<file path="src/rtl/mmio_uart_tx_if.sv">
// Data-memory bus responder port of the memory-mapped UART transmitter,
// together with its serial line and interrupt pin.
interface mmio_uart_tx_if;
  logic        cs_n;
  logic        we_n;
  logic        oe_n;
  logic [3:0]  byte_en_n;
  logic [1:0]  addr;
  logic [31:0] wdata;
  logic [31:0] rdata;
  logic        tx;
  logic        irq_n;

  modport master (
    output cs_n, we_n, oe_n, byte_en_n, addr, wdata,
    input  rdata, tx, irq_n
  );

  modport slave (
    input  cs_n, we_n, oe_n, byte_en_n, addr, wdata,
    output rdata, tx, irq_n
  );
endinterface

</file>
<file path="src/rtl/mmio_uart_tx.sv">
// Memory-mapped 8N1 transmitter: CPU stores fill a byte FIFO, an FSM shifts
// frames out on tx at a programmable clocks-per-bit period.
module mmio_uart_tx #(
  parameter int DEPTH     = 8,
  parameter int DIV_RESET = 16
) (
  input  logic          clk,
  input  logic          rst,
  mmio_uart_tx_if.slave bus
);
  localparam int PTR_W = $clog2(DEPTH);
  localparam int CNT_W = PTR_W + 1;

  typedef enum logic [1:0] {
    S_IDLE,
    S_START,
    S_DATA,
    S_STOP
  } state_t;

  // A programmed period of 0 behaves exactly like 1 clock per bit.
  function automatic logic [15:0] eff_period(input logic [15:0] d);
    return (d == 16'd0) ? 16'd1 : d;
  endfunction

  logic [7:0]       r_mem [DEPTH];
  logic [PTR_W-1:0] r_wr_ptr;
  logic [PTR_W-1:0] r_rd_ptr;
  logic [CNT_W-1:0] r_count;
  logic             r_ovf;
  logic [15:0]      r_div;
  logic             r_txen;
  logic             r_ie;

  state_t           r_state;
  logic [7:0]       r_shift;
  logic [15:0]      r_period;
  logic [15:0]      r_bitcnt;
  logic [2:0]       r_nbit;
  logic             r_tx;
  logic             r_irq_n;

  logic             w_wr;
  logic             w_rd;
  logic             w_full_word;
  logic             w_push_req;
  logic             w_push;
  logic             w_pop;
  logic             w_ovf_set;
  logic             w_ovf_clr;
  logic             w_empty;
  logic             w_full;
  logic             w_busy;
  logic             w_can_start;
  logic             w_bit_end;
  logic [15:0]      w_div_eff;
  logic [7:0]       w_head;
  logic [3:0]       w_count4;
  logic [31:0]      w_rdata;

  state_t           w_state_nxt;
  logic [7:0]       w_shift_nxt;
  logic [15:0]      w_period_nxt;
  logic [15:0]      w_bitcnt_nxt;
  logic [2:0]       w_nbit_nxt;
  logic             w_tx_nxt;

  assign w_wr        = ~bus.cs_n & ~bus.we_n;
  assign w_rd        = ~bus.cs_n & ~bus.oe_n;
  assign w_full_word = (bus.byte_en_n == 4'b0000);
  assign w_push_req  = w_wr & (bus.addr == 2'd0) & ~bus.byte_en_n[0];
  assign w_ovf_clr   = w_wr & (bus.addr == 2'd1) & w_full_word & bus.wdata[3];

  assign w_empty     = (r_count == '0);
  assign w_full      = (r_count == CNT_W'(DEPTH));
  assign w_busy      = (r_state != S_IDLE);
  assign w_can_start = r_txen & ~w_empty;
  assign w_bit_end   = (r_bitcnt == 16'd0);
  assign w_div_eff   = eff_period(r_div);
  assign w_head      = r_mem[r_rd_ptr];
  assign w_count4    = 4'(r_count);

  // A simultaneous pop frees the slot, so a push into a full FIFO still lands.
  assign w_push    = w_push_req & (~w_full | w_pop);
  assign w_ovf_set = w_push_req & w_full & ~w_pop;

  always_ff @(posedge clk or posedge rst) begin
    if (rst) begin
      r_wr_ptr <= '0;
      r_rd_ptr <= '0;
      r_count  <= '0;
      r_ovf    <= 1'b0;
    end else begin
      if (w_push) r_wr_ptr <= r_wr_ptr + PTR_W'(1);
      if (w_pop)  r_rd_ptr <= r_rd_ptr + PTR_W'(1);
      case ({w_push, w_pop})
        2'b10:   r_count <= r_count + CNT_W'(1);
        2'b01:   r_count <= r_count - CNT_W'(1);
        default: r_count <= r_count;
      endcase
      if (w_ovf_set)      r_ovf <= 1'b1;
      else if (w_ovf_clr) r_ovf <= 1'b0;
    end
  end

  always_ff @(posedge clk) begin
    if (w_push) r_mem[r_wr_ptr] <= bus.wdata[7:0];
  end

  always_ff @(posedge clk or posedge rst) begin
    if (rst) begin
      r_div  <= 16'(DIV_RESET);
      r_txen <= 1'b0;
      r_ie   <= 1'b0;
    end else if (w_wr && w_full_word) begin
      if (bus.addr == 2'd2) r_div <= bus.wdata[15:0];
      if (bus.addr == 2'd3) begin
        r_txen <= bus.wdata[0];
        r_ie   <= bus.wdata[1];
      end
    end
  end

  // Next-state logic; the period is latched at frame start so DIV writes wait a frame.
  always_comb begin
    w_state_nxt  = r_state;
    w_shift_nxt  = r_shift;
    w_period_nxt = r_period;
    w_bitcnt_nxt = r_bitcnt;
    w_nbit_nxt   = r_nbit;
    w_pop        = 1'b0;
    w_tx_nxt     = 1'b1;

    case (r_state)
      S_IDLE: begin
        if (w_can_start) begin
          w_pop        = 1'b1;
          w_shift_nxt  = w_head;
          w_period_nxt = w_div_eff;
          w_bitcnt_nxt = w_div_eff - 16'd1;
          w_state_nxt  = S_START;
        end
      end
      S_START: begin
        if (w_bit_end) begin
          w_state_nxt  = S_DATA;
          w_bitcnt_nxt = r_period - 16'd1;
          w_nbit_nxt   = 3'd0;
        end else begin
          w_bitcnt_nxt = r_bitcnt - 16'd1;
        end
      end
      S_DATA: begin
        if (w_bit_end) begin
          w_shift_nxt  = {1'b0, r_shift[7:1]};
          w_bitcnt_nxt = r_period - 16'd1;
          if (r_nbit == 3'd7) w_state_nxt = S_STOP;
          else                w_nbit_nxt  = r_nbit + 3'd1;
        end else begin
          w_bitcnt_nxt = r_bitcnt - 16'd1;
        end
      end
      S_STOP: begin
        if (w_bit_end) begin
          if (w_can_start) begin
            w_pop        = 1'b1;
            w_shift_nxt  = w_head;
            w_period_nxt = w_div_eff;
            w_bitcnt_nxt = w_div_eff - 16'd1;
            w_state_nxt  = S_START;
          end else begin
            w_state_nxt  = S_IDLE;
          end
        end else begin
          w_bitcnt_nxt = r_bitcnt - 16'd1;
        end
      end
      default: w_state_nxt = S_IDLE;
    endcase

    case (w_state_nxt)
      S_START: w_tx_nxt = 1'b0;
      S_DATA:  w_tx_nxt = w_shift_nxt[0];
      default: w_tx_nxt = 1'b1;
    endcase
  end

  always_ff @(posedge clk or posedge rst) begin
    if (rst) begin
      r_state  <= S_IDLE;
      r_period <= 16'd1;
      r_bitcnt <= 16'd0;
      r_nbit   <= 3'd0;
      r_tx     <= 1'b1;
      r_irq_n  <= 1'b1;
    end else begin
      r_state  <= w_state_nxt;
      r_period <= w_period_nxt;
      r_bitcnt <= w_bitcnt_nxt;
      r_nbit   <= w_nbit_nxt;
      r_tx     <= w_tx_nxt;
      r_irq_n  <= ~(r_ie & w_empty & ~w_busy);
    end
  end

  always_ff @(posedge clk) begin
    r_shift <= w_shift_nxt;
  end

  always_comb begin
    w_rdata = 32'd0;
    if (w_rd) begin
      case (bus.addr)
        2'd1:    w_rdata = {24'd0, w_count4, r_ovf, w_busy, w_full, w_empty};
        2'd2:    w_rdata = {16'd0, r_div};
        2'd3:    w_rdata = {30'd0, r_ie, r_txen};
        default: w_rdata = 32'd0;
      endcase
    end
  end

  assign bus.rdata = w_rdata;
  assign bus.tx    = r_tx;
  assign bus.irq_n = r_irq_n;
endmodule

</file>
<file path="src/flat_wrapper.sv">
// flat-port wrapper written by rule: the top's interface ports become plain ports
module mmio_uart_tx_flat 
#(
  parameter int DEPTH     = 8,
  parameter int DIV_RESET = 16
)
  (clk, rst, bus_cs_n, bus_we_n, bus_oe_n, bus_byte_en_n, bus_addr, bus_wdata, bus_rdata, bus_tx, bus_irq_n);
  mmio_uart_tx_if bus_i ();
  input  logic clk;
  input  logic rst;
  input wire logic [$bits(bus_i.cs_n)-1:0] bus_cs_n;
  input wire logic [$bits(bus_i.we_n)-1:0] bus_we_n;
  input wire logic [$bits(bus_i.oe_n)-1:0] bus_oe_n;
  input wire logic [$bits(bus_i.byte_en_n)-1:0] bus_byte_en_n;
  input wire logic [$bits(bus_i.addr)-1:0] bus_addr;
  input wire logic [$bits(bus_i.wdata)-1:0] bus_wdata;
  output wire logic [$bits(bus_i.rdata)-1:0] bus_rdata;
  output wire logic [$bits(bus_i.tx)-1:0] bus_tx;
  output wire logic [$bits(bus_i.irq_n)-1:0] bus_irq_n;
  assign bus_i.cs_n = bus_cs_n;
  assign bus_i.we_n = bus_we_n;
  assign bus_i.oe_n = bus_oe_n;
  assign bus_i.byte_en_n = bus_byte_en_n;
  assign bus_i.addr = bus_addr;
  assign bus_i.wdata = bus_wdata;
  assign bus_rdata = bus_i.rdata;
  assign bus_tx = bus_i.tx;
  assign bus_irq_n = bus_i.irq_n;
  mmio_uart_tx #(.DEPTH(DEPTH), .DIV_RESET(DIV_RESET)) u_core (.clk(clk), .rst(rst), .bus(bus_i));
endmodule
</file>
<file path="config.mk">
export PLATFORM = asap7
export DESIGN_NAME = mmio_uart_tx_flat
export DESIGN_NICKNAME = d
export VERILOG_FILES = /design/src/rtl/mmio_uart_tx_if.sv /design/src/rtl/mmio_uart_tx.sv /design/src/flat_wrapper.sv
export SDC_FILE = /design/constraint.sdc
export NUM_CORES = 1
export LEC_CHECK = 0
export BUFFER_PORTS_ARGS = -buffer_cell BUFx2_ASAP7_75t_R
export CORE_MARGIN = 1
export CORE_UTILIZATION = 55
export CORNER = BC
export CTS_BUF_LIST = BUFx16f_ASAP7_75t_R
export CTS_CLUSTER_DIAMETER = 15
export DETAILED_ROUTE_END_ITERATION = 10
export PLACE_DENSITY = 0.86
export SYNTH_ARGS = -nofsm -noshare
export SYNTH_HDL_FRONTEND = slang
export SYNTH_SLANG_ARGS = --single-unit
export TNS_END_PERCENT = 100
</file>
<file path="constraint.sdc">
# times in ps, capacitances in fF
create_clock -name clk -period 290 [get_ports clk]
set_input_delay 43.5 -clock clk [delete_from_list [all_inputs] [get_ports clk]]
set_output_delay 43.5 -clock clk [all_outputs]
set_load 0.5 [all_outputs]
</file>
==> results of run 1 <==
Yosys cell counts (2+ instances only):
cell type,count
NAND2x1,132
OR2x2,8
BUFx6f,13
XOR2x2,8
OA21x2,91
AOI21x1,26
XNOR2x2,32
OR3x1,36
AND3x1,34
OA211x2,37
AND4x1,11
AO22x1,2
FAx1,2
AND5x2,2
AO32x1,14
AO21x1,44
AO221x1,10
NOR2x1,26
OAI21x1,8
DFFHQNx1,72
AND5x1,7
DFFASRHQNx1,68
BUFx2,68
AND2x2,46
INVx1,75
AOI22x1,2
OAI22x1,9
OR4x1,9
flip-flops by register name (all words and copies together) (netlist names), 2 cells and up:
| register | flops |
|---|---|
| u_core.r_state | 2 |
| u_core.r_bitcnt | 16 |
| u_core.r_nbit | 3 |
| u_core.r_div | 16 |
| u_core.r_mem | 64 |
| u_core.r_period | 16 |
| u_core.r_count | 4 |
| u_core.r_rd_ptr | 3 |
| u_core.r_wr_ptr | 3 |
| u_core.r_shift | 8 |
kinds of logic (layout without fill, tap and decap cells):
logic type | after synthesis | count (layout) | share of synthesized area, %
other | 2 | 84 | 0.0734
AOI/OAI and AO/OA | 245 | 245 | 22.5
and+or+nand+nor | 313 | 313 | 23.8
adders and majority gates | 2 | 2 | 0.342
xor gates and xnor gates | 40 | 40 | 5.38
DFF | 140 | 140 | 39.2
buffers and inverters | 158 | 201 | 8.67
per-layer routing:
metal / vias up / GRT usage (%) / wire, um
M1: 3173 / - / -
M3: 614 / 21.7 / 1230
M2: 4609 / 23.6 / 809
M4: 64 / 2.25 / 273
M7: - / 0 / 0
M6: 0 / 0 / 0
M5: 0 / 2.75 / 64
where the power goes:
group | internal, mW | switching [mW]
clock network | 0.622 | 0.368
logic | 0.356 | 0.292
registers | 0.898 | 0.115
per-stage QoR:
stage | TNS, ps | util (%) | worst slack, ps
after CTS | 0 | 62.6 | 11.4
after global routing | 0 | 62.6 | 8.89
final | 0 | 62.6 | 15.0
after detailed placement | 0 | 59.1 | 14.6
after floorplan | -5.05 | - | -5.05
after global placement | 0 | 59.1 | 14.3
worst max-delay path by stage:
| stage | endpoint | from | depth (start not counted) | slack, ps |
|---|---|---|---|---|
| after detailed placement | u_core.r_count[3] | u_core.r_bitcnt[1] | 11 | 15 |
| after global routing | u_core.r_count[3] | u_core.r_bitcnt[1] | 11 | 9 |
| after CTS | u_core.r_count[3] | u_core.r_bitcnt[1] | 11 | 11 |
| final | u_core.r_count[3] | u_core.r_bitcnt[4] | 11 | 15 |
| after floorplan | u_core.r_count[3] | u_core.r_bitcnt[12] | 12 | -5 |
| after global placement | u_core.r_count[3] | u_core.r_bitcnt[4] | 11 | 14 |
final cells by class:
| type | count | area [um2] |
|---|---|---|
| flip-flops and latches | 140 | 46.8 |
| clock inverters | 13 | 1.28 |
| clock buffers | 19 | 6.09 |
| multi-input cells | 600 | 62.1 |
| tie cells | 84 | 3.67 |
| well taps | 108 | 3.15 |
| inverters | 75 | 3.31 |
| repair buffers | 94 | 7.64 |
| fillers | 1020 | 80.1 |
worst max-delay path, delay by kind of cell (launching register included):
kind / cells / cell delay, ps
adder cells (fa/ha/maj): 2 / 43
AO/OA/AOI/OAI: 2 / 36
buffers and inverters: 2 / 19
flip-flops: 1 / 48
AND/OR/NAND/NOR: 4 / 96
XOR/XNOR: 1 / 20
==> flow_metrics.tcl, run 1 <==
set metrics [dict create \
    clock_path_buffers 2 \
    ios 77 \
    grt_pass1_wl_mm 3.77 \
    core_area_um2 214 \
    hold_class "input port to flip-flop" \
    grt_usage_pct 10.3 \
    drc 0 \
    r2r_end "u_core.r_count[3]" \
    post_cts_resized 0 \
    h-tree-depth 4 \
    fin_hold_ws_ps 13.0 \
    netlist-cell-type-count 36 \
    cpMaxStageDelayCell "DFFASRHQNx1" \
    hpwlAfterDp_mm 1.65 \
    crit_path_cell_trace "AND5x2 > AND5x2 > OA21x2 > NAND2x2 > INVx2 > FAx1 > FAx1 > INVx1 > OR3x1 > OA21x2 > XNOR2x2" \
    mostFrequentLayoutCells "NAND2x1 (131), OA21x2 (91), INVx1 (74)" \
    routed_wl_mm 2.37 \
    whs_path_depth 2 \
    drv_slew 0 \
    gp_congestion 0.586 \
    rows 54 \
    synth_top_area_share_pct 21.6 \
    irDropWorstVdd_mv 7.16 \
    grt_max_degree 40 \
    mostFrequentLayoutCell "NAND2x1" \
    synth_seq_cells 140 \
    vias_per_cell 7.47 \
    instances_no_fill 1133 \
    criticalPathCategory "flip-flop to flip-flop" \
    syn_to_final_growth_pct 12.4 \
    dieWidth_um 16.7 \
    finalPower_mw 2.65 \
    synth-main-ff-cell "DFFHQNx1" \
    clk_pin_slew_ps 10 \
    nets 1057 \
    cts_buffers 17 \
    reg2regPathDepth 11 \
    grt_setup_unrepaired "no" \
    max_slew.worst_pin.slew_ps 173 \
    hold_viol 0 \
    maxCapViolCount 0 \
    start_kind "flip-flop" \
    fmax_mhz 3640 \
    drtIter0Drc 224 \
    hp-start "bus_wdata[15]" \
    stdcell_area_um2 134 \
    drive_above_1_share_pct 34.6 \
    synth_area_per_cell_um2 0.132 \
    rr_startpoint "u_core.r_bitcnt[4]" \
    fin_crit_sh_pct 94.8 \
    powerDensity_nw_per_um2 19800 \
    outcome "finished, final reports clean" \
    grt_pass1_vias 7672 \
    leakagePower_nw 87.5 \
    dieHeight_um 16.7 \
    whs_endpoint "u_core.r_div[15]" \
    place_area_um2 127 \
    placedCellCount 1101 \
    rrSetupSlack_ps 15 \
    drtAntennaViolNets 0 \
    cts_hold_buffers 0 \
    synthArstFlopShare_pct 48.6 \
    clock_skew_ps 11.3 \
    setup_viol 0 \
    path_max_fanout 4 \
    start_util_pct 55.7 \
    numClockSinks 140 \
    period_needed_ps 275 \
    overflow 0 \
    drtPass1Iterations 4 \
    cts_tree "done" \
    syn_area_um2 119 \
    cpPeakStageDelay_ps 48 \
    yosys_warnings 1 \
    synthCells 900 \
    synth.area.top_cells "DFFASRHQNx1 (22%), DFFHQNx1 (18%), NAND2x1 (9.7%), OA21x2 (7.8%), XNOR2x2 (4.3%)" \
    clkLatencyLatePin_ps 52 \
    ys_seq_area_share_pct 39.2 \
    arrival_ps 310 \
    dieArea_um2 280 \
    yosysTopAreaCell "DFFASRHQNx1" \
    port_buffers 44 \
    cp.required_ps 325 \
    cts_setup_buffers 0 \
    vias 8460 \
    routedWlPerCell_um 2.10 \
    worstSetupEndpointType "flip-flop" \
    cts_root_buf "BUFx16f" \
    slew_headroom_pct 45.9 \
    num_antenna_cells 0 \
]
Power figures use the tool's default switching activity.
==> run 2, diff against run 1 <==
--- a/config.mk
+++ b/config.mk
@@ -9,8 +9,8 @@
 export CORE_MARGIN = 1
-export CORE_UTILIZATION = 55
+export CORE_UTILIZATION = 56
 export CORNER = BC
-export CTS_BUF_LIST = BUFx16f_ASAP7_75t_R
+export CTS_BUF_LIST = BUFx2_ASAP7_75t_R
 export CTS_CLUSTER_DIAMETER = 15
 export DETAILED_ROUTE_END_ITERATION = 10
-export PLACE_DENSITY = 0.86
+export PLACE_DENSITY = 0.87
 export SYNTH_ARGS = -nofsm -noshare
==> constraint.sdc (replaced) <==
# times in ps, capacitances in fF
create_clock -name clk -period 290 [get_ports clk]
set_input_delay 14.5 -clock clk [delete_from_list [all_inputs] [get_ports clk]]
set_output_delay 14.5 -clock clk [all_outputs]
set_load 0.5 [all_outputs]
==> flow_metrics.tcl, run 2 (synthesis gave the netlist of run 1 again) <==
set metrics [dict create \
    outcome "finished, final reports clean" \
    irDropWorstVdd_mv 6.70 \
    fmax_mhz 3460 \
    grt_setup_unrepaired "yes" \
    routedWlPerCell_um 2.09 \
    cts_root_buf "BUFx2" \
    period_needed_ps 289 \
    vias_per_cell 7.44 \
    grt_usage_pct 11.0 \
    numClockSinks 140 \
    hpwlAfterDp_mm 1.67 \
    clk_pin_slew_ps 35 \
    drtIter0Drc 281 \
    syn_to_final_growth_pct 13.4 \
    hold_viol 0 \
    start_util_pct 57.4 \
    maxCapViolCount 0 \
    routed_wl_mm 2.52 \
    cts_buffers 17 \
    start_kind "flip-flop" \
    grt_max_degree 63 \
    drv_slew 0 \
    max_slew.worst_pin.slew_ps 144 \
    p_sw_share_pct 34.4 \
    nets 1129 \
    path_max_fanout 7 \
    powerDensity_nw_per_um2 15700 \
    drtAntennaViolNets 0 \
    post-place-ws_ps 6.43 \
    routed.top_layer "M5" \
    mostFrequentLayoutCells "BUFx2 (135), NAND2x1 (131), OA21x2 (91)" \
    clkLatencyLatePin_ps 63 \
    slew_headroom_pct 55.1 \
    wl_m2_um 826 \
    gp_congestion 0.608 \
    clock_path_buffers 2 \
    cp.required_ps 340 \
    leakagePower_nw 86.2 \
    pwr-share-seq_pct 47.3 \
    fin_crit_sh_pct 99.6 \
    criticalPathCategory "flip-flop to flip-flop" \
    power.net_switching_mw 0.731 \
    drtPass1Iterations 4 \
    core_area_um2 208 \
    largest_reg_flops 64 \
    mostFrequentLayoutCell "BUFx2" \
    worstSetupEndpointType "flip-flop" \
    vias 8948 \
    setup_viol 0 \
    dieWidth_um 16.6 \
    h-tree-depth 4 \
    arrival_ps 339 \
    hold_class "input port to flip-flop" \
    regMostFlops "u_core.r_mem" \
    port_buffers 44 \
    finalPower_mw 2.13 \
    clockPowerShare_pct 20.7 \
    dieArea_um2 275 \
    ios 77 \
    wl_m4_um 285 \
    route.m3.wl_mm 1.33 \
    intPower_mw 1.39 \
    fin_ws_ps 1.11 \
    grt_pass1_wl_mm 3.94 \
    num_antenna_cells 0 \
    overflow 0 \
    drc 0 \
    cts_tree "done" \
    clock_skew_ps 7.86 \
    drive_above_1_share_pct 39.1 \
    rows 53 \
    grt_pass1_vias 8030 \
    fillers 984 \
    pwr-share-comb_pct 32.0 \
    dieHeight_um 16.6 \
]
==> run 2: cell types whose count changed in the layout (fill, tap and decap cells not counted), moves of 2 or more <==
cell	delta
BUFx16f	-19
BUFx2	+91
CKINVDCx5p33	+2
INVx2	-4
INVx4	+4
INVx5	+2
==> run 2: path summary, 6_finish.rpt <==
kind,slack (ps),endpoint,cells after the start,start
worst max register to register,1,u_core.r_count[3],11,u_core.r_bitcnt[2]
max in group asynchronous,226,u_core.r_period[14],7,rst
worst min-delay path,4,u_core.r_ovf,5,bus_addr[0]
min in group asynchronous,5,u_core.bus.tx,6,rst
worst min register to register,41,u_core.r_nbit[2],1,u_core.r_nbit[2]
worst max-delay path,1,u_core.r_count[3],11,u_core.r_bitcnt[2]
==> run 2: power by group through the flow <==
| stage | Sequential [mW] | Clock [mW] | Combinational, mW |
|---|---|---|---|
| after CTS | 1.00 | 0.439 | 0.671 |
| after global placement | 1.03 | 0 | 0.636 |
| after floorplan | 1.03 | 0 | 0.538 |
| final | 1.00 | 0.441 | 0.680 |
| after global routing | 1.01 | 0.463 | 0.704 |
| after detailed placement | 1.03 | 0 | 0.643 |
==> run 2: layout make-up <==
| type | count | area (um2) | share of cell area, % |
|---|---|---|---|
| clock buffers | 18 | 1.31 | 0.971 |
| clock inverters | 14 | 2.01 | 1.49 |
| inverters | 75 | 3.31 | 2.45 |
| multi-input cells | 600 | 62.1 | 46.0 |
| flip-flops and latches | 140 | 46.8 | 34.6 |
| well taps | 106 | 3.09 | 2.29 |
| tie cells | 84 | 3.67 | 2.72 |
| repair buffers | 166 | 12.9 | 9.52 |
==> run 2: critical path: stages, from the launching register on <==
cell,delay (ps)
DFFASRHQNx1,52
AND5x2,32
AND5x2,35
OA21x2,26
NAND2x2,13
INVx2,10
FAx1,18
FAx1,25
INVx1,9
OR3x1,20
OA21x2,13
XNOR2x2,20
==> run 2: repair_timing <==
action	4_1_cts	5_1_grt
setup endpoints to repair	0	3
resized for setup	0	1
setup buffers	0	1
hold buffers	71	2
hold endpoints to repair	103	12
==> run 2: stage by stage <==
step                      cell area, um2  cells  hold WS [ps]  util (%)  TNS [ps]
after floorplan                      123    982          19.4         -     -5.05
after global placement               126   1097          30.9      60.8         0
after detailed placement             126   1097          31.1      60.8         0
after CTS                            135   1200         0.218      64.9         0
after global routing                 135   1203         0.242      65.0     -4.51
final                                135   1203          4.27      65.0         0
==> run 2: routing by layer <==
metal,GRT usage (%),vias to the layer above
M1,-,3317
M2,24.4,4900
M3,23.7,656
M4,2.29,75
M5,2.77,0
M6,0,0
M7,0,-
==> run 3, diff against run 2 <==
ABC_AREA = 1   (was not set)
==> flow_metrics.tcl, run 3 <==
set metrics [dict create \
    synthArstFlopShare_pct 48.6 \
    fmax_mhz 3540 \
    irDropWorstVdd_mv 7.60 \
    regMostFlops "u_core.r_mem" \
    cts_root_buf "BUFx2" \
    synth_seq_cells 140 \
    mostFrequentLayoutCells "AO21x1 (147), BUFx2 (135), INVx1 (129)" \
    h-tree-depth 4 \
    synth-main-ff-cell "DFFHQNx1" \
    syn_to_final_growth_pct 13.9 \
    synthSimpleGateAreaFrac_pct 22.8 \
    synthCells 1011 \
    synth.area.top_cells "DFFASRHQNx1 (21%), DFFHQNx1 (17%), AO21x1 (10%), OAI21x1 (8.3%), NAND2x1 (6.9%)" \
    numClockSinks 140 \
    synth-adder-area-share_pct 0.326 \
    ios 77 \
    routedWlPerCell_um 2.00 \
    largest_reg_flops 64 \
    rrSetupSlack_ps 8 \
    path_max_fanout 23 \
    clkLatencyLatePin_ps 63 \
    post-place-ws_ps 5.75 \
    yosysTopAreaCell "DFFASRHQNx1" \
    cts_tree "done" \
    mostFrequentLayoutCell "AO21x1" \
    yosys_warnings 1 \
    synth_xor_area_share_pct 3.58 \
    wl_m4_um 329 \
    max_slew.worst_pin.slew_ps 116 \
    powerDensity_nw_per_um2 15600 \
    fin_ws_ps 7.51 \
    dieArea_um2 288 \
    drtPass1Iterations 4 \
    fin_crit_sh_pct 97.4 \
    dieHeight_um 17.0 \
    period_needed_ps 282 \
    hold_class "input port to flip-flop" \
    start_kind "flip-flop" \
    maxCapViolCount 0 \
    hpwlAfterDp_mm 1.92 \
    drv_slew 0 \
    synth_top_area_share_pct 20.6 \
    port_buffers 44 \
    yosysMostFrequentCell "AO21x1" \
    wl_m2_um 886 \
    synth_area_per_cell_um2 0.124 \
    worstSetupEndpointType "flip-flop" \
    drive_above_1_share_pct 25.7 \
    grt_max_degree 37 \
    drc 0 \
    netlist_top_cells_count "AO21x1 (147), INVx1 (132), NAND2x1 (99), NOR2x1 (99), OAI21x1 (89)" \
    clock_path_buffers 2 \
    drtIter0Drc 159 \
    outcome "finished, final reports clean" \
    nets 1251 \
    overflow 0 \
    leakagePower_nw 87.9 \
    drtAntennaViolNets 0 \
    core_area_um2 221 \
    arrival_ps 336 \
    vias 9360 \
    slew_headroom_pct 63.7 \
    vias_per_cell 7.04 \
    num_antenna_cells 0 \
    grt_pass1_wl_mm 4.20 \
    synth_compound_area_share_pct 27.8 \
    routed_wl_mm 2.66 \
    clock_skew_ps 6.31 \
    criticalPathCategory "flip-flop to flip-flop" \
    cts_buffers 17 \
    grt_pass1_vias 8622 \
    dieWidth_um 17.0 \
    setup_viol 0 \
    start_util_pct 56.7 \
    grt_usage_pct 11.4 \
    grt_setup_unrepaired "no" \
    clk_pin_slew_ps 31 \
    rows 55 \
    fin_hold_ws_ps 3.50 \
    netlist-cell-type-count 35 \
    syn_area_um2 125 \
    gp_congestion 0.598 \
    synth_comb_area_leader "compound AO/OA/AOI/OAI gates" \
    cp.required_ps 343 \
    ys_seq_area_share_pct 37.3 \
    hold_viol 0 \
    route.m3.wl_mm 1.39 \
]
-- run 3: area by class of cell --
class / instances / area [um2]
Fill cell: 1048 / 78.5
Multi-Input combinational cell: 676 / 68.7
Sequential cell: 140 / 46.8
Timing Repair Buffer: 151 / 11.7
Inverter: 136 / 6.11
Tie cell: 84 / 3.67
Tap cell: 110 / 3.21
Clock buffer: 19 / 1.39
Clock inverter: 13 / 1.36
-- run 3: timing repair --
item,in CTS,in global routing
setup buffers,0,3
gates resized for setup,0,4
setup endpoints to repair,0,44
hold buffers,68,4
endpoints found under the hold margin,90,4
-- run 3: through the flow --
stage / total power [mW] / TNS [ps] / std cells / area [um2] / util (%)
CTS: 2.22 / 0 / 1322 / 142 / 64.2
global placement: 1.78 / 0 / 1222 / 134 / 60.7
finish: 2.23 / 0 / 1329 / 143 / 64.5
detailed placement: 1.80 / 0 / 1222 / 134 / 60.7
global route: 2.29 / 0 / 1329 / 143 / 64.5
floorplan: 1.69 / -2.76 / 1093 / 129 / -
-- run 3: kinds of logic after synthesis --
kind of cell             after synthesis
other                                  2
AND/OR/NAND/NOR                      311
flip-flops                           140
buffers and inverters                193
adder cells (fa/ha/maj)                2
XOR/XNOR                              28
AO/OA/AOI/OAI                        335
-- run 3: worst max-delay path, cell delays in order (launching register included) --
cell and delay (ps):
DFFASRHQNx1 51, AND2x2 20, AND3x1 21, NAND2x1 12, OAI21x1 18, NAND2x2 12, BUFx6f 22, AOI21x1 27
AND3x1 50, NAND2x1 9, BUFx2 16, NAND2x1 7
-- run 3: routing by layer --
metal	GRT usage, %	vias up	share of wire [%]
M5	2.22	0	2.0
M3	24.6	634	52
M1	-	3596	-
M7	0	-	0
M6	0	0	0
M4	2.46	69	12
M2	26.3	5061	33
-- run 3: worst paths after layout --
check                                    start            endpoint  depth (start not counted)
setup / recovery           u_core.r_bitcnt[13]  u_core.r_mem[4][3]                         11
hold / removal                    bus_wdata[2]  u_core.r_mem[4][2]                          6
setup reg to reg           u_core.r_bitcnt[13]  u_core.r_mem[4][3]                         11
hold reg to reg              u_core.r_shift[7]   u_core.r_shift[7]                          1
max in group asynchronous                  rst  u_core.r_period[8]                          6
min in group asynchronous                  rst       u_core.r_txen                          5
-- run 3: report_power, final --
part	internal [mW]	switching [mW]
registers	0.872	0.104
logic	0.357	0.479
clock network	0.119	0.300
total	1.35	0.884
